$ cat src/rtl/prod_win_avg_if.sv
// prod_win_avg_if: sample/result bundle for the sliding-window averager.
//   clr  - synchronous clear, active-high
//   vld  - qualifies the product on `in`
//   in   - 2w-bit unsigned product from the upstream multiplier
//   sum  - 2w+lg bit sum of the products held in the window
//   avg  - 2w-bit window average (sum >> lg) while full, else 0
//   cnt  - lg+1 bit number of products held, 0..d
//   full - cnt == d
// master drives clr/vld/in and observes results; slave is the averager.
interface prod_win_avg_if #(
    parameter int unsigned w = 4,
    parameter int unsigned d = 4
);
    localparam int unsigned lg = $clog2(d);

    logic                  clr;
    logic                  vld;
    logic [2*w-1:0]        in;
    logic [2*w+lg-1:0]     sum;
    logic [2*w-1:0]        avg;
    logic [lg:0]           cnt;
    logic                  full;

    modport master (output clr, vld, in, input sum, avg, cnt, full);
    modport slave  (input clr, vld, in, output sum, avg, cnt, full);
endinterface

$ cat src/rtl/prod_win_avg.sv
// prod_win_avg: sliding-window accumulator over the last d valid products.
//   clk   - rising-edge clock
//   rst_b - asynchronous reset, active-low
//   bus   - prod_win_avg_if slave: clr/vld/in in, sum/avg/cnt/full out
// Priority per edge: reset, clr, vld push, hold. All outputs are registered
// and reflect a push on the same edge that samples it.
module prod_win_avg #(
    parameter int unsigned w = 4,
    parameter int unsigned d = 4
) (
    input logic          clk,
    input logic          rst_b,
    prod_win_avg_if.slave bus
);
    localparam int unsigned lg = $clog2(d);
    localparam int unsigned PW = 2 * w;
    localparam int unsigned SW = 2 * w + lg;

    logic [PW-1:0] mem_q [d];
    logic [lg-1:0] wp_q;
    logic [SW-1:0] sum_q, sum_nxt;
    logic [PW-1:0] avg_q, avg_nxt;
    logic [PW-1:0] old;
    logic [lg:0]   cnt_q, cnt_nxt;
    logic          full_q, full_nxt;

    // Once full, wp points at the oldest entry, which this push evicts.
    always_comb begin
        old      = '0;
        if (full_q) old = mem_q[wp_q];
        sum_nxt  = sum_q + SW'(bus.in) - SW'(old);
        cnt_nxt  = full_q ? cnt_q : cnt_q + (lg+1)'(1);
        full_nxt = (cnt_nxt == (lg+1)'(d));
        avg_nxt  = '0;
        if (full_nxt) avg_nxt = sum_nxt[SW-1:lg];
    end

    always_ff @(posedge clk or negedge rst_b) begin
        if (!rst_b) begin
            for (int unsigned i = 0; i < d; i++) mem_q[i] <= '0;
            wp_q   <= '0;
            sum_q  <= '0;
            avg_q  <= '0;
            cnt_q  <= '0;
            full_q <= 1'b0;
        end else if (bus.clr) begin
            for (int unsigned i = 0; i < d; i++) mem_q[i] <= '0;
            wp_q   <= '0;
            sum_q  <= '0;
            avg_q  <= '0;
            cnt_q  <= '0;
            full_q <= 1'b0;
        end else if (bus.vld) begin
            mem_q[wp_q] <= bus.in;
            wp_q   <= wp_q + lg'(1);
            sum_q  <= sum_nxt;
            avg_q  <= avg_nxt;
            cnt_q  <= cnt_nxt;
            full_q <= full_nxt;
        end
    end

    assign bus.sum  = sum_q;
    assign bus.avg  = avg_q;
    assign bus.cnt  = cnt_q;
    assign bus.full = full_q;
endmodule

$ cat src/flat_wrapper.sv
// flat-port wrapper written by rule: the top's interface ports become plain ports
module prod_win_avg_flat 
#(
    parameter int unsigned w = 4,
    parameter int unsigned d = 4
)
  (clk, rst_b, bus_clr, bus_vld, bus_in, bus_sum, bus_avg, bus_cnt, bus_full);
  prod_win_avg_if #(.w(w), .d(d)) bus_i ();
  input logic clk;
  input logic rst_b;
  input wire logic [$bits(bus_i.clr)-1:0] bus_clr;
  input wire logic [$bits(bus_i.vld)-1:0] bus_vld;
  input wire logic [$bits(bus_i.in)-1:0] bus_in;
  output wire logic [$bits(bus_i.sum)-1:0] bus_sum;
  output wire logic [$bits(bus_i.avg)-1:0] bus_avg;
  output wire logic [$bits(bus_i.cnt)-1:0] bus_cnt;
  output wire logic [$bits(bus_i.full)-1:0] bus_full;
  assign bus_i.clr = bus_clr;
  assign bus_i.vld = bus_vld;
  assign bus_i.in = bus_in;
  assign bus_sum = bus_i.sum;
  assign bus_avg = bus_i.avg;
  assign bus_cnt = bus_i.cnt;
  assign bus_full = bus_i.full;
  prod_win_avg #(.w(w), .d(d)) u_core (.clk(clk), .rst_b(rst_b), .bus(bus_i));
endmodule
$ cat config.mk
export PLATFORM = ihp-sg13g2
export DESIGN_NAME = prod_win_avg_flat
export DESIGN_NICKNAME = d
export VERILOG_FILES = /design/src/rtl/prod_win_avg_if.sv /design/src/rtl/prod_win_avg.sv /design/src/flat_wrapper.sv
export SDC_FILE = /design/constraint.sdc
export NUM_CORES = 1
export LEC_CHECK = 0
export BUFFER_PORTS_ARGS = -buffer_cell sg13g2_buf_2
export CAP_MARGIN = 20
export CORE_UTILIZATION = 25
export DETAILED_ROUTE_END_ITERATION = 8
export PLACE_DENSITY_LB_ADDON = 0.3
export SLEW_MARGIN = 5
export SYNTH_ARGS = -nofsm -noshare
export SYNTH_HDL_FRONTEND = slang
export SYNTH_SLANG_ARGS = --single-unit
$ cat constraint.sdc
create_clock -name clk -period 6.3 [get_ports clk]
set_input_delay 0.315 -clock clk [delete_from_list [all_inputs] [get_ports clk]]
set_output_delay 0.315 -clock clk [all_outputs]
set_load 0.1 [all_outputs]
$ cat ihp-sg13g2_excerpts/config.mk
# Some lines of ihp-sg13g2/config.mk
# A value set with ?= is a default, which the design's own settings replace.
export DONT_USE_CELLS += \
sg13g2_lgcp_1 \
sg13g2_sighold \
sg13g2_slgcp_1 \
sg13g2_dfrbp_2
export IO_PLACER_V ?= Metal2
export IO_PLACER_H ?= Metal3
export CORE_MARGIN ?= 17.5
export PLACE_DENSITY ?= 0.65
export MIN_ROUTING_LAYER    ?= Metal2
export MAX_ROUTING_LAYER    ?= Metal5
$ cat ihp-sg13g2_excerpts/tech.lef
# Some lines of ihp-sg13g2/lef/sg13g2_tech.lef
LAYER Metal1
  TYPE ROUTING ;
  DIRECTION HORIZONTAL ;
  PITCH 0.42 ;
  WIDTH 0.16 ;
END Metal1
LAYER Metal2
  TYPE ROUTING ;
  DIRECTION VERTICAL ;
  PITCH 0.48 ;
  WIDTH 0.20 ;
END Metal2
LAYER Metal3
  TYPE ROUTING ;
  DIRECTION HORIZONTAL ;
  PITCH 0.42 ;
  WIDTH 0.20 ;
END Metal3
LAYER Metal4
  TYPE ROUTING ;
  DIRECTION VERTICAL ;
  PITCH 0.48 ;
  WIDTH 0.20 ;
END Metal4
LAYER Metal5
  TYPE ROUTING ;
  DIRECTION HORIZONTAL ;
  PITCH 0.42 ;
  WIDTH 0.20 ;
END Metal5
# Some lines of ihp-sg13g2/lef/sg13g2_stdcell.lef
SITE CoreSite
  CLASS CORE ;
  SIZE 0.48 BY 3.78 ;
END CoreSite
$ cat ihp-sg13g2_excerpts/setRC.tcl
# Some lines of ihp-sg13g2/setRC.tcl
# kohm/um and pF/um, for estimates until the routed wires are extracted.
set_layer_rc -layer Metal2 -resistance 2.53519E-03 -capacitance 1.69121E-04
set_layer_rc -layer Metal3 -resistance 1.54329E-03 -capacitance 1.82832E-04
set_layer_rc -layer Metal4 -resistance 6.31424E-04 -capacitance 1.66454E-04
set_layer_rc -layer Metal5 -resistance 6.84051E-04 -capacitance 8.57431E-05
set_wire_rc -signal -resistance 2.07259E-03 -capacitance 1.73072E-04
set_wire_rc -clock -resistance 2.48603E-03 -capacitance 1.44812E-04
$ cat ihp-sg13g2_excerpts/cells.lib
/* Excerpt of the cell library that the flow read, with its values unchanged. Cells: for some kinds
   of gate, the type with the most total area after synthesis of the first run. Some cells of the
   worst setup path after layout of the first run are included. Some of that path's arcs have their
   delay table, in full. Where several tables fit an arc's edges, the slowest sets its delay; tables
   that set no delay on this path are left out. Everything else is left out. */
/* ihp-sg13g2/lib/sg13g2_stdcell_typ_1p20V_25C.lib */
library (sg13g2_stdcell_typ_1p20V_25C) {
  delay_model : table_lookup;
  capacitive_load_unit (1,pf);
  leakage_power_unit : "1pW";
  time_unit : "1ns";
  voltage_unit : "1V";
  nom_temperature : 25;
  nom_voltage : 1.2;
  operating_conditions (sg13g2_stdcell_typ_1p20V_25C) {
    process : 1;
    temperature : 25;
    voltage : 1.2;
  }
  lu_table_template (TIMING_DELAY_7x7ds1) {
    variable_1 : input_net_transition;
    variable_2 : total_output_net_capacitance;
  }
  cell (sg13g2_a21oi_1) {
    area : 9.072;
    cell_leakage_power : 114.477;
    pin (Y) {
      direction : "output";
      function : "!((A1*A2)+B1)";
    }
    pin (A1) {
      direction : "input";
      capacitance : 0.00301392;
    }
    pin (A2) {
      direction : "input";
      capacitance : 0.00304949;
    }
    pin (B1) {
      direction : "input";
      capacitance : 0.00287829;
    }
  }
  cell (sg13g2_a22oi_1) {
    area : 10.8486;
    pin (Y) {
      direction : "output";
      function : "!((A1*A2)+(B1*B2))";
      timing () {
        related_pin : "A1";
        timing_sense : negative_unate;
        timing_type : combinational;
        when : "(A2 * B1)";
        cell_rise (TIMING_DELAY_7x7ds1) {
          index_1 ("0.0186, 0.0966, 0.174, 0.3294, 0.6408, 1.263, 2.5074");
          index_2 ("0.001, 0.0234, 0.039, 0.0648, 0.108, 0.18, 0.3");
          values ( \
            "0.0540753, 0.18555, 0.275741, 0.42466, 0.673304, 1.08868, 1.77972", \
            "0.082028, 0.218856, 0.30942, 0.458536, 0.708053, 1.12288, 1.8149", \
            "0.0986505, 0.246579, 0.337953, 0.48735, 0.737021, 1.15301, 1.84438", \
            "0.11957, 0.295256, 0.392474, 0.545019, 0.79541, 1.21098, 1.90293", \
            "0.143134, 0.372397, 0.485575, 0.65223, 0.911946, 1.33081, 2.02332", \
            "0.166266, 0.481339, 0.623826, 0.822824, 1.11447, 1.55669, 2.25885", \
            "0.194289, 0.6241, 0.817698, 1.07641, 1.43095, 1.94219, 2.70033" \
          );
        }
      }
    }
    pin (A1) {
      direction : "input";
      capacitance : 0.00310361;
    }
    pin (A2) {
      direction : "input";
      capacitance : 0.00309569;
    }
    pin (B1) {
      direction : "input";
      capacitance : 0.00303787;
    }
    pin (B2) {
      direction : "input";
      capacitance : 0.00301539;
    }
  }
  cell (sg13g2_dfrbpq_1) {
    area : 48.9888;
    cell_leakage_power : 510.516;
    pin (Q) {
      direction : "output";
      function : "IQ";
    }
    pin (CLK) {
      direction : "input";
      capacitance : 0.00276968;
    }
    pin (D) {
      direction : "input";
      capacitance : 0.00141962;
    }
    pin (RESET_B) {
      direction : "input";
      capacitance : 0.00508666;
    }
    ff (IQ,IQN) {
      clear : "RESET_B'";
      clocked_on : "CLK";
      next_state : "D";
    }
  }
  cell (sg13g2_mux2_1) {
    area : 18.144;
    pin (X) {
      direction : "output";
      function : "(!S*A0)+(S*A1)";
      timing () {
        related_pin : "S";
        timing_sense : negative_unate;
        timing_type : combinational;
        when : "(A0 * !A1)";
        cell_rise (TIMING_DELAY_7x7ds1) {
          index_1 ("0.0186, 0.0966, 0.174, 0.3294, 0.6408, 1.263, 2.5074");
          index_2 ("0.001, 0.0234, 0.039, 0.0648, 0.108, 0.18, 0.3");
          values ( \
            "0.115562, 0.184804, 0.228487, 0.300162, 0.420002, 0.619189, 0.950864", \
            "0.148863, 0.218209, 0.261906, 0.333675, 0.453421, 0.652689, 0.984593", \
            "0.169573, 0.238893, 0.282511, 0.354227, 0.473924, 0.673092, 1.00505", \
            "0.198968, 0.268352, 0.312032, 0.383808, 0.503451, 0.702602, 1.03451", \
            "0.239616, 0.309238, 0.352924, 0.424786, 0.544443, 0.743686, 1.07545", \
            "0.291374, 0.361519, 0.405289, 0.477068, 0.596893, 0.796155, 1.12786", \
            "0.354329, 0.426147, 0.46997, 0.541779, 0.661602, 0.861093, 1.19323" \
          );
        }
      }
    }
    pin (A0) {
      direction : "input";
      capacitance : 0.00278055;
    }
    pin (A1) {
      direction : "input";
      capacitance : 0.00288461;
    }
    pin (S) {
      direction : "input";
      capacitance : 0.00505031;
    }
  }
  cell (sg13g2_mux4_1) {
    area : 38.1024;
    cell_leakage_power : 464.975;
    pin (X) {
      direction : "output";
      function : "(A0*(!S0*!S1))+(A1*(S0*!S1))+(A2*(!S0*S1))+(A3*(S0*S1))";
    }
    pin (A0) {
      direction : "input";
      capacitance : 0.0027824;
    }
    pin (A1) {
      direction : "input";
      capacitance : 0.00275974;
    }
    pin (A2) {
      direction : "input";
      capacitance : 0.00278105;
    }
    pin (A3) {
      direction : "input";
      capacitance : 0.00284281;
    }
    pin (S0) {
      direction : "input";
      capacitance : 0.00824878;
    }
    pin (S1) {
      direction : "input";
      capacitance : 0.00501805;
    }
  }
  cell (sg13g2_nand2_1) {
    area : 7.2576;
    cell_leakage_power : 81.2456;
    pin (Y) {
      direction : "output";
      function : "!(A*B)";
    }
    pin (A) {
      direction : "input";
      capacitance : 0.00288593;
    }
    pin (B) {
      direction : "input";
      capacitance : 0.00297812;
    }
  }
  cell (sg13g2_nor2_1) {
    area : 7.2576;
    cell_leakage_power : 82.9235;
    pin (Y) {
      direction : "output";
      function : "!(A+B)";
    }
    pin (A) {
      direction : "input";
      capacitance : 0.00304068;
    }
    pin (B) {
      direction : "input";
      capacitance : 0.00291906;
    }
  }
  cell (sg13g2_nor2_2) {
    area : 10.8864;
    pin (Y) {
      direction : "output";
      function : "!(A+B)";
      timing () {
        related_pin : "A";
        timing_sense : negative_unate;
        timing_type : combinational;
        cell_fall (TIMING_DELAY_7x7ds1) {
          index_1 ("0.0186, 0.0966, 0.174, 0.3294, 0.6408, 1.263, 2.5074");
          index_2 ("0.001, 0.0234, 0.039, 0.0648, 0.108, 0.18, 0.3");
          values ( \
            "0.0236448, 0.0508169, 0.0683908, 0.097183, 0.145152, 0.224997, 0.357875", \
            "0.0488899, 0.091966, 0.11369, 0.145627, 0.195128, 0.275196, 0.407952", \
            "0.0630889, 0.119788, 0.147083, 0.184969, 0.24015, 0.323685, 0.457255", \
            "0.0821447, 0.160538, 0.196736, 0.246165, 0.313683, 0.409898, 0.552432", \
            "0.107761, 0.21851, 0.269656, 0.336558, 0.427792, 0.549322, 0.718819", \
            "0.140389, 0.295625, 0.369342, 0.466302, 0.592059, 0.759088, 0.979223", \
            "0.180284, 0.392225, 0.497334, 0.637543, 0.821696, 1.05597, 1.36156" \
          );
        }
      }
    }
    pin (A) {
      direction : "input";
      capacitance : 0.00580332;
    }
    pin (B) {
      direction : "input";
      capacitance : 0.00560432;
    }
  }
}
The excerpt's cells in the synthesized netlist of the first run
{"cell_type": "dfrbpq_1", "n": 56, "area_um2": 2743.4}
{"cell_type": "nand2_1", "n": 107, "area_um2": 776.6}
{"cell_type": "a21oi_1", "n": 47, "area_um2": 426.4}
{"cell_type": "nor2_1", "n": 43, "area_um2": 312.1}
{"cell_type": "mux4_1", "n": 8, "area_um2": 304.8}
{"cell_type": "mux2_1", "n": 13, "area_um2": 235.9}
{"cell_type": "a22oi_1", "n": 12, "area_um2": 130.2}
{"cell_type": "nor2_2", "n": 1, "area_um2": 10.9}
{"cell_type": "types not in the excerpt (24)", "n": 187, "area_um2": 1928.7}
{"cell_type": "total", "n": 474, "area_um2": 6868.9}

Cell delays on the worst setup path of the routed design of the first run
Extracted parasitics: loads include the wires, and delays are computed at the effective capacitance, not at the whole load.
{"block": "layout_launch", "path_type": "flip-flop to flip-flop", "launch_clk_at_ns": 0.1792}
{"cell_type": "dfrbpq_1", "pins": "CLK -> Q", "edges": "rise -> rise", "wire_delay_in_ns": 0.0000, "in_slew_ns": 0.0312, "fanout": 4, "load_cap_pF": 0.0404, "arc_delay_ns": 0.2748}
{"cell_type": "buf_1", "pins": "A -> X", "edges": "rise -> rise", "wire_delay_in_ns": 0.0001, "in_slew_ns": 0.1688, "fanout": 8, "load_cap_pF": 0.0390, "arc_delay_ns": 0.2124}
{"cell_type": "buf_1", "pins": "A -> X", "edges": "rise -> rise", "wire_delay_in_ns": 0.0007, "in_slew_ns": 0.1644, "fanout": 8, "load_cap_pF": 0.0676, "arc_delay_ns": 0.2905}
{"cell_type": "mux4_1", "pins": "S0 -> X", "edges": "rise -> fall", "wire_delay_in_ns": 0.0006, "in_slew_ns": 0.2792, "fanout": 6, "load_cap_pF": 0.0232, "arc_delay_ns": 0.3646}
{"cell_type": "a21o_1", "pins": "A2 -> X", "edges": "fall -> fall", "wire_delay_in_ns": 0.0003, "in_slew_ns": 0.1014, "fanout": 2, "load_cap_pF": 0.0067, "arc_delay_ns": 0.1497}
{"cell_type": "a221oi_1", "pins": "B1 -> Y", "edges": "fall -> rise", "wire_delay_in_ns": 0.0000, "in_slew_ns": 0.0374, "fanout": 5, "load_cap_pF": 0.0216, "arc_delay_ns": 0.2867}
{"cell_type": "nor2_2", "pins": "A -> Y", "edges": "rise -> fall", "wire_delay_in_ns": 0.0002, "in_slew_ns": 0.3234, "fanout": 2, "load_cap_pF": 0.0067, "arc_delay_ns": 0.1012}
{"cell_type": "a21o_1", "pins": "A2 -> X", "edges": "fall -> fall", "wire_delay_in_ns": 0.0000, "in_slew_ns": 0.0699, "fanout": 2, "load_cap_pF": 0.0108, "arc_delay_ns": 0.1495}
{"cell_type": "a21oi_2", "pins": "B1 -> Y", "edges": "fall -> rise", "wire_delay_in_ns": 0.0001, "in_slew_ns": 0.0493, "fanout": 6, "load_cap_pF": 0.0256, "arc_delay_ns": 0.1256}
{"cell_type": "a22oi_1", "pins": "B2 -> Y", "edges": "rise -> fall", "wire_delay_in_ns": 0.0005, "in_slew_ns": 0.1295, "fanout": 5, "load_cap_pF": 0.0249, "arc_delay_ns": 0.1917}
{"cell_type": "a22oi_1", "pins": "A1 -> Y", "edges": "fall -> rise", "wire_delay_in_ns": 0.0004, "in_slew_ns": 0.1704, "fanout": 1, "load_cap_pF": 0.0048, "arc_delay_ns": 0.1231}
{"cell_type": "nand4_1", "pins": "D -> Y", "edges": "rise -> fall", "wire_delay_in_ns": 0.0000, "in_slew_ns": 0.0871, "fanout": 7, "load_cap_pF": 0.0449, "arc_delay_ns": 0.4551}
{"cell_type": "mux2_1", "pins": "S -> X", "edges": "fall -> rise", "wire_delay_in_ns": 0.0008, "in_slew_ns": 0.5050, "fanout": 1, "load_cap_pF": 0.0096, "arc_delay_ns": 0.2486}
{"cell_type": "mux2_1", "pins": "S -> X", "edges": "rise -> fall", "wire_delay_in_ns": 0.0001, "in_slew_ns": 0.0599, "fanout": 1, "load_cap_pF": 0.0026, "arc_delay_ns": 0.1610}
{"block": "layout_path_end", "t_arrival_ns": 3.3175, "t_required_ns": 6.3650, "slack_ns": 3.0476}

==> results.tsv, run 1 <==
stage	metric	value	unit
finish	multi-input logic area	3690	sq um
pwr	Max IR drop VDD	1370	uV
placement	RePlAce Congestion	0.501	
min_path	Worst Hold Class	reg2reg	
cts	Setup Buffers After CTS	0	
floorplan	die height	201	um
placement	IO buf count	33	
sta	Final Hold Viols	0	
grt	initial antenna violation count	0	
finish	Fill cells	1859	
setup_path	crit path max-delay cell type	nand4_1	
pwr	Power Density	130	nW/um^2
floorplan	core area	26800	sq um
min_path	Hold Crit Depth	2	
grt	vias in the first global route	3341	
route	Vias per Instance	6.56	
finish	share of cells above drive strength 1	9.02	%
synthesis	sequential area share after synthesis	39.9	%
placement	placed insts	501	
cts	clk slew on worst S/H paths	0.03	ns
route	routed wire length	14100	um
finish	commonest cells after routing, fill and taps aside	nand2_1, dfrbpq_1, a21oi_1	
pwr	static leakage	1240	nW
finish	final cell count without fillers	510	
cts	TritonCTS clock tree	built	
synthesis	Synthesis Warnings	1	
cts	CTS root buffer	buf_8	
finish	Ant. Diodes	0	
route	vias	3346	
cts	Skew-Pair Late Insertion Delay	0.18	ns
placement	Placement Cell Area	7050	sq um
setup_path	CP endpoint kind	register	
cts	CTS Buf Count	9	
grt	largest net degree at the start of global routing	9	
setup_path	Worst Path Arrival	3.32	ns
sta	period utilization	51.6	%
floorplan	well tap count	0	
sta	max-fanout violation count	0	
setup_path	startpoint types	register	
cts	hold_buf cts	0	
setup_path	CP Class	reg2reg	
cts	Longest Clk Path Bufs	2	
flow_run	Max Cap Violations	0	
finish	final instance area	7260	sq um
synthesis	Mean Syn Cell Area	14.5	sq um
synthesis	Post-Syn Area	6870	sq um
cts	post-CTS sizing	0	
floorplan	Die W	201	um
floorplan	Initial Utilization	25.6	%
sta	Slew headroom	79.9	%
synthesis	cells after synthesis	474	
finish	final net count	524	
setup_path	CP max FO	8	
route	drc violations	0	
setup_path	reg2reg path depth	13	
synthesis	post-synth cell types	32	
cts	Sinks on Clock Net	56	
floorplan	I/O pins	34	
setup_path	CP Data Required Time	6.37	ns
pwr	total power	941	uW
finish	FF+latch area	2740	sq um
grt	first-pass GRT wire length	22400	um
sta	highest clock rate	307	MHz
status	status	completed	
sta	RSZ-0062 raised after global routing	false	
cts	H-tree depth	3	
grt	GRT overflow	0	
sta	setup_tns	0	ns
synthesis	syn nets	486	
grt	GRT Overall Usage	4.84	%
route	TritonRoute pass-1 iters	4	
sta	crit path time final	3.25	ns
floorplan	die footprint	40300	sq um
sta	final setup fails	0	
sta	clk_skew	0.00369	ns
finish	Syn-to-layout area delta	5.73	%
placement	Final HPWL DP	11400	um
finish	most common cell after layout, fill and taps aside	nand2_1	
route	Initial DRC Count	191	
floorplan	Rows	43	
synthesis	Synth Register Bits	56	
sta	final hold slack	0.284	ns
setup_path	CP Cell Sequence	buf_1 -> buf_1 -> mux4_1 -> a21o_1 -> a221oi_1 -> nor2_2 -> a21o_1 -> a21oi_2 -> a22oi_1 -> a22oi_1 -> nand4_1 -> mux2_1 -> mux2_1	
sta	Final Slew Violations	0	
sta	Worst-Margin Slew	0.505	ns
route	routed len/inst	27.6	um
setup_path	CP max stage delay	0.46	ns
route	remaining antenna violation count	0	
==> power by group <==
group	switching, mW	total (mW)	internal (mW)
Combinational	0.148	0.225	0.0773
Sequential	0.0154	0.523	0.508
Clock	0.0866	0.193	0.105
==> flip-flops by register name (all words and copies together) (netlist names) <==
signal           cells
u_core.mem_q        32
u_core.bus.sum      10
u_core.bus.avg       8
u_core.bus.cnt       3
u_core.wp_q          2
u_core.bus.full      1
==> cell usage after synthesis <==
cell type / number / area [sq um]
buf_4: 2 / 29.0
nand2_1: 107 / 777
dfrbpq_1: 56 / 2740
nor4_1: 2 / 21.8
nor2b_2: 1 / 12.7
nor2_1: 43 / 312
buf_2: 3 / 27.2
xnor2_1: 15 / 218
xor2_1: 10 / 145
and2_1: 12 / 109
buf_16: 1 / 45.4
nand2b_1: 5 / 45.4
buf_1: 32 / 232
nor2_2: 1 / 10.9
and4_1: 1 / 14.5
nor2b_1: 4 / 36.3
nand3b_1: 1 / 12.7
a21oi_2: 2 / 29.0
nor3_1: 9 / 81.6
nand3_1: 18 / 163
mux2_1: 13 / 236
a22oi_1: 12 / 130
a21o_1: 14 / 178
o21ai_1: 12 / 109
or2_1: 7 / 63.5
mux4_1: 8 / 305
buf_8: 1 / 23.6
nand4_1: 9 / 98.0
inv_1: 15 / 81.6
and3_1: 4 / 50.8
a221oi_1: 7 / 102
a21oi_1: 47 / 426
==> path summary, 6_finish.rpt <==
kind                                      to         startpoint  slack, ns
max                        u_core.bus.sum[8]     u_core.wp_q[0]       3.05
min                        u_core.bus.avg[0]  u_core.bus.avg[0]       0.28
max reg2reg                u_core.bus.sum[8]     u_core.wp_q[0]       3.05
min reg2reg                u_core.bus.avg[0]  u_core.bus.avg[0]       0.28
max in group asynchronous    u_core.mem_q[4]              rst_b       5.14
min in group asynchronous  u_core.bus.cnt[2]              rst_b       0.37
==> cell type report <==
cell class              count  area share [%]
flip-flops and latches     56            37.8
multi-input cells         364            50.8
inverters                  15            1.12
repair buffers             66            7.42
clock buffers               9            2.92
==> metrics by stage <==
| step | utilization, % | setup WS [ns] |
|---|---|---|
| after floorplan | - | 3.98 |
| after global placement | 26.3 | 3.22 |
| after detailed placement | 26.3 | 3.08 |
| after CTS | 27.1 | 3.06 |
| after global routing | 27.1 | 2.81 |
| final | 27.1 | 3.05 |
==> cell families (layout without fill, tap and decap cells) <==
logic type      count (synthesis)  count (layout)  share of synthesized area [%]
simple gates                  224             224                           26.3
flops                          56              56                           39.9
compound gates                 94              94                           14.2
xor+xnor                       25              25                           5.28
mux                            21              21                           7.87
buf+inv                        54              90                           6.39
==> critical path, delay by kind of cell, from the launching register on <==
kind,cells,cell delay [ns]
AND/OR/NAND/NOR,2,0.56
multiplexers,3,0.77
flip-flops,1,0.27
buffers and inverters,2,0.50
AO/OA/AOI/OAI,6,1.03
==> metal layers <==
layer	wire [um]	GRT usage, %
Metal2	8100	12.8
Metal3	5630	6.95
Metal4	363	0.210
Metal5	2	0
Power figures use the tool's default switching activity.
==> inputs of run 2 (changes only) <==
clock period = 2.73 ns   (was 6.3 ns; I/O delays follow)
==> run 2 against run 1 <==
  * Sequential power is 130% higher
  * Non-clock buffer count is 5 higher
  * Sequential share of layout area is 0.22 points lower
  * Design area is 0.65% higher
  * First-iteration DRC count is 7.9% higher
  * Largest power group unchanged
  * Die area stayed put
  * Critical path type unchanged
  * Count of clock-buffer cells in the layout stayed put
  * Clock power is 130% higher
  * Clock skew hardly changed
  * Combinational power is 130% higher
  * Critical path depth stayed put
==> results.tsv, run 2 (synthesized netlist as in run 1, its figures left out) <==
stage	metric	value	unit	change
status	status	completed		
finish	Largest register FFs	32		unchanged
pwr	static leakage	1250	nW	+0.24%
cts	hold_buf cts	0		unchanged
sta	setup_tns	0	ns	unchanged
grt	largest net degree at the start of global routing	9		unchanged
floorplan	core area	26800	sq um	unchanged
grt	GRT Overall Usage	4.92	%	+0.076 points
cts	Skew-Pair Late Insertion Delay	0.18	ns	about the same
setup_path	worst path buffer plus inverter count	2		unchanged
finish	Syn-to-layout area delta	6.42	%	
finish	Fill cells	1832		-1.5%
sta	period utilization	92.1	%	+40 points
pwr	Power Density	298	nW/um^2	+130%
finish	Ant. Diodes	0		unchanged
setup_path	cell family with most CP delay	compound AO/OA/AOI/OAI gates		
cts	Sinks on Clock Net	56		unchanged
setup_path	CP Class	reg2reg		
placement	Final HPWL DP	11300	um	-0.54%
flow_run	Max Cap Violations	0		unchanged
floorplan	die height	201	um	unchanged
finish	final net count	529		+0.95%
min_path	Worst Hold Class	in2reg		
pwr	Max IR drop VDD	4710	uV	+250%
cts	CTS Buf Count	9		unchanged
route	routed len/inst	27.8	um	+0.54%
sta	max-fanout violation count	0		unchanged
grt	initial antenna violation count	0		unchanged
sta	Worst-Margin Slew	0.464	ns	-0.0414 ns
setup_path	startpoint types	register		
pwr	Gate power share	24.0	%	about the same
sta	Final Slew Violations	0		unchanged
pwr	clock network power share	20.6	%	about the same
setup_path	crit path max-delay cell type	mux4_1		
sta	final setup fails	0		unchanged
finish	Largest Register	u_core.mem_q		
sta	RSZ-0062 raised after global routing	false		
setup_path	Worst Path Arrival	2.58	ns	-0.74 ns
floorplan	Rows	43		unchanged
finish	share of cells above drive strength 1	9.51	%	+0.49 points
floorplan	Die W	201	um	unchanged
setup_path	CP Data Required Time	2.79	ns	-3.58 ns
route	Initial DRC Count	206		+7.9%
route	remaining antenna violation count	0		unchanged
route	TritonRoute pass-1 iters	4		unchanged
cts	Longest Clk Path Bufs	2		unchanged
route	drc violations	0		unchanged
cts	CTS root buffer	buf_8		
placement	Setup WS pre-CTS	0.0940	ns	-2.99 ns
setup_path	CP Cell Sequence	buf_4 -> mux4_1 -> a21o_1 -> a221oi_1 -> nor2_2 -> a21o_1 -> a21oi_2 -> a22oi_1 -> a22oi_1 -> nand4_1 -> buf_1 -> mux2_1 -> mux2_1		
placement	IO buf count	33		unchanged
sta	Slew headroom	81.5	%	+1.7 points
sta	highest clock rate	398	MHz	+29%
grt	first-pass GRT wire length	22700	um	+1.1%
setup_path	CP max FO	8		unchanged
grt	vias in the first global route	3375		+1.0%
finish	commonest cells after routing, fill and taps aside	nand2_1, dfrbpq_1, a21oi_1		
setup_path	CP endpoint kind	register		
floorplan	die footprint	40300	sq um	unchanged
sta	clk_skew	0.00330	ns	-0.000387 ns
floorplan	I/O pins	34		unchanged
setup_path	CP max stage delay	0.29	ns	-0.17 ns
cts	H-tree depth	3		unchanged
pwr	internal power	1.60	mW	+130%
finish	most common cell after layout, fill and taps aside	nand2_1		
floorplan	well tap count	0		unchanged
route	Vias per Instance	6.43		-1.9%
pwr	sequential share of power	55.5	%	about the same
pwr	Psw	579	uW	+130%
cts	clk slew on worst S/H paths	0.03	ns	about the same
route	vias	3313		-0.99%
grt	GRT overflow	0		unchanged
route	routed wire length	14300	um	+1.5%
placement	RePlAce Congestion	0.439		-12%
pwr	switch share	26.6	%	+0.058 points
sta	setup ws final	0.216	ns	-2.83 ns
floorplan	Initial Utilization	25.6	%	unchanged
cts	TritonCTS clock tree	built		
sta	crit path time final	2.51	ns	-0.739 ns
sta	Final Hold Viols	0		unchanged
==> run 2: cell types whose count changed in the layout (fill, tap and decap cells not counted) <==
cell,delta
buf_1,+3
buf_2,+1
buf_4,+1
dfrbpq_1,-1
dfrbpq_2,+1
==> run 2: through the flow <==
stage          area (sq um)  power, mW  utilization, %  instances  hold slack, ns
2_1_floorplan          6870       1.63               -        474           0.234
3_3_place_gp           7080       1.74            26.4        504           0.275
3_5_place_dp           7080       1.74            26.4        504           0.280
4_1_cts                7290       2.19            27.2        513           0.131
5_1_grt                7310       2.27            27.2        515           0.126
6_report               7310       2.18            27.2        515           0.145
==> run 2: path summary, 6_finish.rpt <==
kind	from	end	slack (ns)	cells after the start
max in group asynchronous	rst_b	u_core.bus.sum[5]	1.95	3
worst min-delay path	bus_clr	u_core.bus.sum[6]	0.14	2
worst max-delay path	u_core.wp_q[0]	u_core.bus.sum[9]	0.22	13
worst max register to register	u_core.wp_q[0]	u_core.bus.sum[9]	0.22	13
min in group asynchronous	rst_b	u_core.mem_q[0]	0.21	1
worst min register to register	u_core.bus.avg[0]	u_core.bus.avg[0]	0.29	2
==> run 2: what timing repair did <==
action,CTS,global route
resized for setup,0,2
setup buffers,0,2
setup endpoints to repair,0,4
==> run 2: metal layers <==
metal	vias to the layer above	global-route usage, %	wire (um)
Metal5	-	0	0
Metal4	0	0	327
Metal3	58	7.29	5910
Metal2	1511	13.0	8070
Metal1	1744	-	-
==> run 2: area by class of cell <==
class / count / area [sq um] / area share, %
flip-flops and latches: 56 / 2750 / 37.6
repair buffers: 71 / 584 / 7.99
multi-input cells: 364 / 3690 / 50.4
inverters: 15 / 81.6 / 1.12
clock buffers: 9 / 212 / 2.90
==> run 2: power by group through the flow <==
stage / Combinational (mW) / Clock (mW) / Sequential (mW)
floorplan: 0.319 / 0 / 1.31
global placement: 0.521 / 0 / 1.22
detailed placement: 0.523 / 0 / 1.22
CTS: 0.524 / 0.457 / 1.21
global route: 0.566 / 0.488 / 1.21
finish: 0.522 / 0.447 / 1.21
==> inputs of run 3 (changes only) <==
ABC_AREA = 1   (was unset)
CELL_PAD_IN_SITES_DETAIL_PLACEMENT = 1   (was unset)
CELL_PAD_IN_SITES_GLOBAL_PLACEMENT = 2   (was unset)
clock period = 2.3 ns   (was 2.73 ns; I/O delays follow)
==> run 3 against run 2 <==
  * Die area fell by 15%
  * Largest power group unchanged
  * Critical endpoint is now u_core.bus.sum[8]
  * Worst setup slack improved by 0.030 ns
  * Area after synthesis shrank 18%
  * Largest cell class is now sequential cells
  * First-iteration DRC count is 63% lower
  * Sequential power increased by 20%
  * Register-to-register slack improved by 0.03 ns
  * Combinational power is 15% higher
  * Global-route usage rose by 0.14 points
  * Clock power up 19%
  * Via count fell by 20%
  * Utilization grew 1.1 points
==> results.tsv, run 3 <==
stage	metric	value	unit	change
status	status	completed		
synthesis	top-area cell type share of the netlist area	48.9	%	+9.0 points
setup_path	CP max FO	6		-2
finish	final net count	462		-13%
floorplan	I/O pins	34		unchanged
pwr	Max IR drop VDD	6620	uV	+40%
placement	Final HPWL DP	9700	um	-14%
cts	CTS Buf Count	9		unchanged
sta	Final Hold Viols	0		unchanged
sta	Final Slew Violations	0		unchanged
floorplan	well tap count	0		unchanged
setup_path	crit path max-delay cell type	dfrbpq_2		
synthesis	synth cell count leaders	nand2_1, inv_1, o21ai_1		
sta	setup ws final	0.246	ns	+0.0295 ns
route	remaining antenna violation count	0		unchanged
synthesis	Yosys top cell by area	dfrbpq_1		
floorplan	die height	185	um	-7.9%
finish	Syn-to-layout area delta	11.2	%	
sta	setup_tns	0	ns	unchanged
grt	largest net degree at the start of global routing	9		unchanged
flow_run	Max Cap Violations	0		unchanged
placement	Setup WS pre-CTS	0.138	ns	+0.0440 ns
setup_path	startpoint types	register		
sta	RSZ-0062 raised after global routing	false		
cts	Sinks on Clock Net	56		unchanged
route	TritonRoute pass-1 iters	4		unchanged
setup_path	CP Cell Sequence	nand2_2 -> inv_2 -> a22oi_1 -> nand2_1 -> nand2_2 -> xnor2_1 -> nor2_2 -> a21oi_2 -> o21ai_1 -> nand2_1 -> nand2_2 -> nand2_2 -> nand2_2 -> nand2_2 -> nand2_2 -> nand2_2 -> nand2_2 -> nand2_2 -> nand2_2 -> xor2_1 -> nand2_1 -> o21ai_1		
synthesis	post-synth cell types	21		-34%
placement	placed insts	437		-13%
route	drc violations	0		unchanged
setup_path	CP Class	reg2reg		
setup_path	worst path buffer plus inverter count	1		-1
synthesis	syn nets	404		-17%
finish	Largest Register	u_core.mem_q		
setup_path	CP Data Required Time	2.34	ns	-0.45 ns
setup_path	reg-to-reg critical path startpoint	u_core.wp_q[0]		
pwr	static leakage	966	nW	-22%
grt	GRT overflow	0		unchanged
grt	first-pass GRT wire length	19400	um	-14%
cts	H-tree depth	3		unchanged
sta	highest clock rate	487	MHz	+22%
synthesis	Synthesis Warnings	1		unchanged
synthesis	Synth area leaders	dfrbpq_1, nand2_1, o21ai_1, inv_1, xnor2_1		
route	routed wire length	12200	um	-14%
floorplan	core area	22000	sq um	-18%
route	Vias per Instance	5.88		-8.5%
sta	max-fanout violation count	0		unchanged
finish	most common cell after layout, fill and taps aside	nand2_1		
synthesis	most common cell in the netlist	nand2_1		
floorplan	die footprint	34200	sq um	-15%
sta	crit path time final	2.05	ns	-0.460 ns
finish	commonest cells after routing, fill and taps aside	nand2_1, inv_1, o21ai_1		
setup_path	cell family with most CP delay	simple AND/OR/NAND/NOR gates		
sta	period utilization	89.3	%	-2.8 points
floorplan	Initial Utilization	25.5	%	-0.10 points
setup_path	Worst path most repeated cell	nand2_2		
cts	TritonCTS clock tree	built		
grt	vias in the first global route	2975		-12%
finish	Largest register FFs	32		unchanged
cts	CTS root buffer	buf_8		
setup_path	worst reg2reg setup slack	0.25	ns	+0.03 ns
synthesis	sequential area share after synthesis	48.9	%	+9.0 points
floorplan	Die W	185	um	-7.9%
grt	initial antenna violation count	0		unchanged
setup_path	CP max stage delay	0.23	ns	-0.06 ns
pwr	Power Density	414	nW/um^2	+39%
setup_path	Worst Path Arrival	2.10	ns	-0.48 ns
sta	Worst-Margin Slew	0.594	ns	+0.130 ns
floorplan	Rows	39		-9.3%
synthesis	Post-synth top flop	dfrbpq_1		
finish	share of cells above drive strength 1	16.5	%	+7.0 points
sta	clk_skew	0.00208	ns	-0.00122 ns
synthesis	Mean Syn Cell Area	14.3	sq um	-1.2%
cts	Longest Clk Path Bufs	2		unchanged
finish	Fill cells	1655		-9.7%
synthesis	Post-Syn Area	5610	sq um	-18%
synthesis	cells after synthesis	392		-17%
cts	Skew-Pair Late Insertion Delay	0.18	ns	about the same
sta	final setup fails	0		unchanged
route	vias	2636		-20%
setup_path	CP endpoint kind	register		
grt	GRT Overall Usage	5.06	%	+0.14 points
placement	RePlAce Congestion	0.484		+10%
setup_path	reg2reg path depth	22		+9
min_path	Worst Hold Class	in2async		
finish	final cell count without fillers	448		-13%
route	routed len/inst	27.3	um	-1.6%
finish	Ant. Diodes	0		unchanged
cts	clk slew on worst S/H paths	0.03	ns	about the same
route	Initial DRC Count	76		-63%
placement	IO buf count	33		unchanged
synthesis	Synth Register Bits	56		unchanged
sta	Slew headroom	76.3	%	-5.2 points
setup_path	Worst R2R End	u_core.bus.sum[8]		
[run 3: changes by cell type in the layout (fill, tap and decap cells not counted), moves of 18 or more]
cell | before | now
buf_1 | 36 | 18
nor2_1 | 43 | 20
nand2_1 | 107 | 75
o21ai_1 | 12 | 59
a21oi_1 | 47 | 4
nand2_2 | 0 | 19
inv_1 | 15 | 67
[run 3: cell type report]
| class | instances | area [sq um] | area share [%] |
|---|---|---|---|
| Clock buffer | 9 | 212 | 3.40 |
| Inverter | 71 | 397 | 6.37 |
| Multi-Input combinational cell | 258 | 2420 | 38.8 |
| Sequential cell | 56 | 2750 | 44.1 |
| Timing Repair Buffer | 54 | 457 | 7.33 |
[run 3: through the flow]
step | total power, mW | area (sq um) | util (%) | hold WS [ns]
after detailed placement | 2.07 | 6000 | 27.2 | 0.286
after CTS | 2.60 | 6210 | 28.2 | 0.137
after floorplan | 1.92 | 5610 | - | 0.212
after global routing | 2.69 | 6240 | 28.3 | 0.137
final | 2.58 | 6240 | 28.3 | 0.146
after global placement | 2.07 | 6000 | 27.2 | 0.279
[run 3: logic make-up after synthesis]
kind of cell	Yosys count	synth area share (%)
flip-flops	56	48.9
AO/OA/AOI/OAI	89	15.6
AND/OR/NAND/NOR	143	20.8
XOR/XNOR	26	6.73
buffers and inverters	78	8.02
[run 3: per-layer routing]
metal	up-vias	track usage [%]	wire length [um]
Metal5	-	0	0
Metal4	0	0	66
Metal3	9	9.00	5860
Metal2	1226	11.4	6320
Metal1	1401	-	-
[run 3: power by group]
| part | switching, mW | internal, mW | total, mW |
|---|---|---|---|
| Clock | 0.241 | 0.288 | 0.531 |
| Sequential | 0.0376 | 1.41 | 1.45 |
| Combinational | 0.425 | 0.174 | 0.599 |
[run 3: worst max path at each step]
stage               cells past startpoint           endpoint       startpoint
finish                                 22  u_core.bus.sum[8]   u_core.wp_q[0]
detailed placement                     22  u_core.bus.sum[8]   u_core.wp_q[0]
floorplan                              21  u_core.bus.avg[7]  u_core.bus.full
global route                           26  u_core.bus.sum[9]   u_core.wp_q[1]
global placement                       22  u_core.bus.sum[8]   u_core.wp_q[0]
CTS                                    22  u_core.bus.sum[8]   u_core.wp_q[0]
[run 3: what timing repair did]
action / 4_1_cts / 5_1_grt
endpoints found under the setup margin: 0 / 5
setup buffers: 0 / 2
hold buffers: 0 / 0
gates resized for setup: 0 / 5
[run 3: worst register-to-register path, stage delays in order, from the launching register on]
cell	delay (ns)
dfrbpq_2	0.23
nand2_2	0.11
inv_2	0.10
a22oi_1	0.09
nand2_1	0.06
nand2_2	0.06
xnor2_1	0.12
nor2_2	0.10
a21oi_2	0.09
o21ai_1	0.17
nand2_1	0.10
nand2_2	0.05
nand2_2	0.05
nand2_2	0.05
nand2_2	0.05
nand2_2	0.04
nand2_2	0.05
nand2_2	0.05
nand2_2	0.05
nand2_2	0.05
xor2_1	0.14
nand2_1	0.07
o21ai_1	0.05
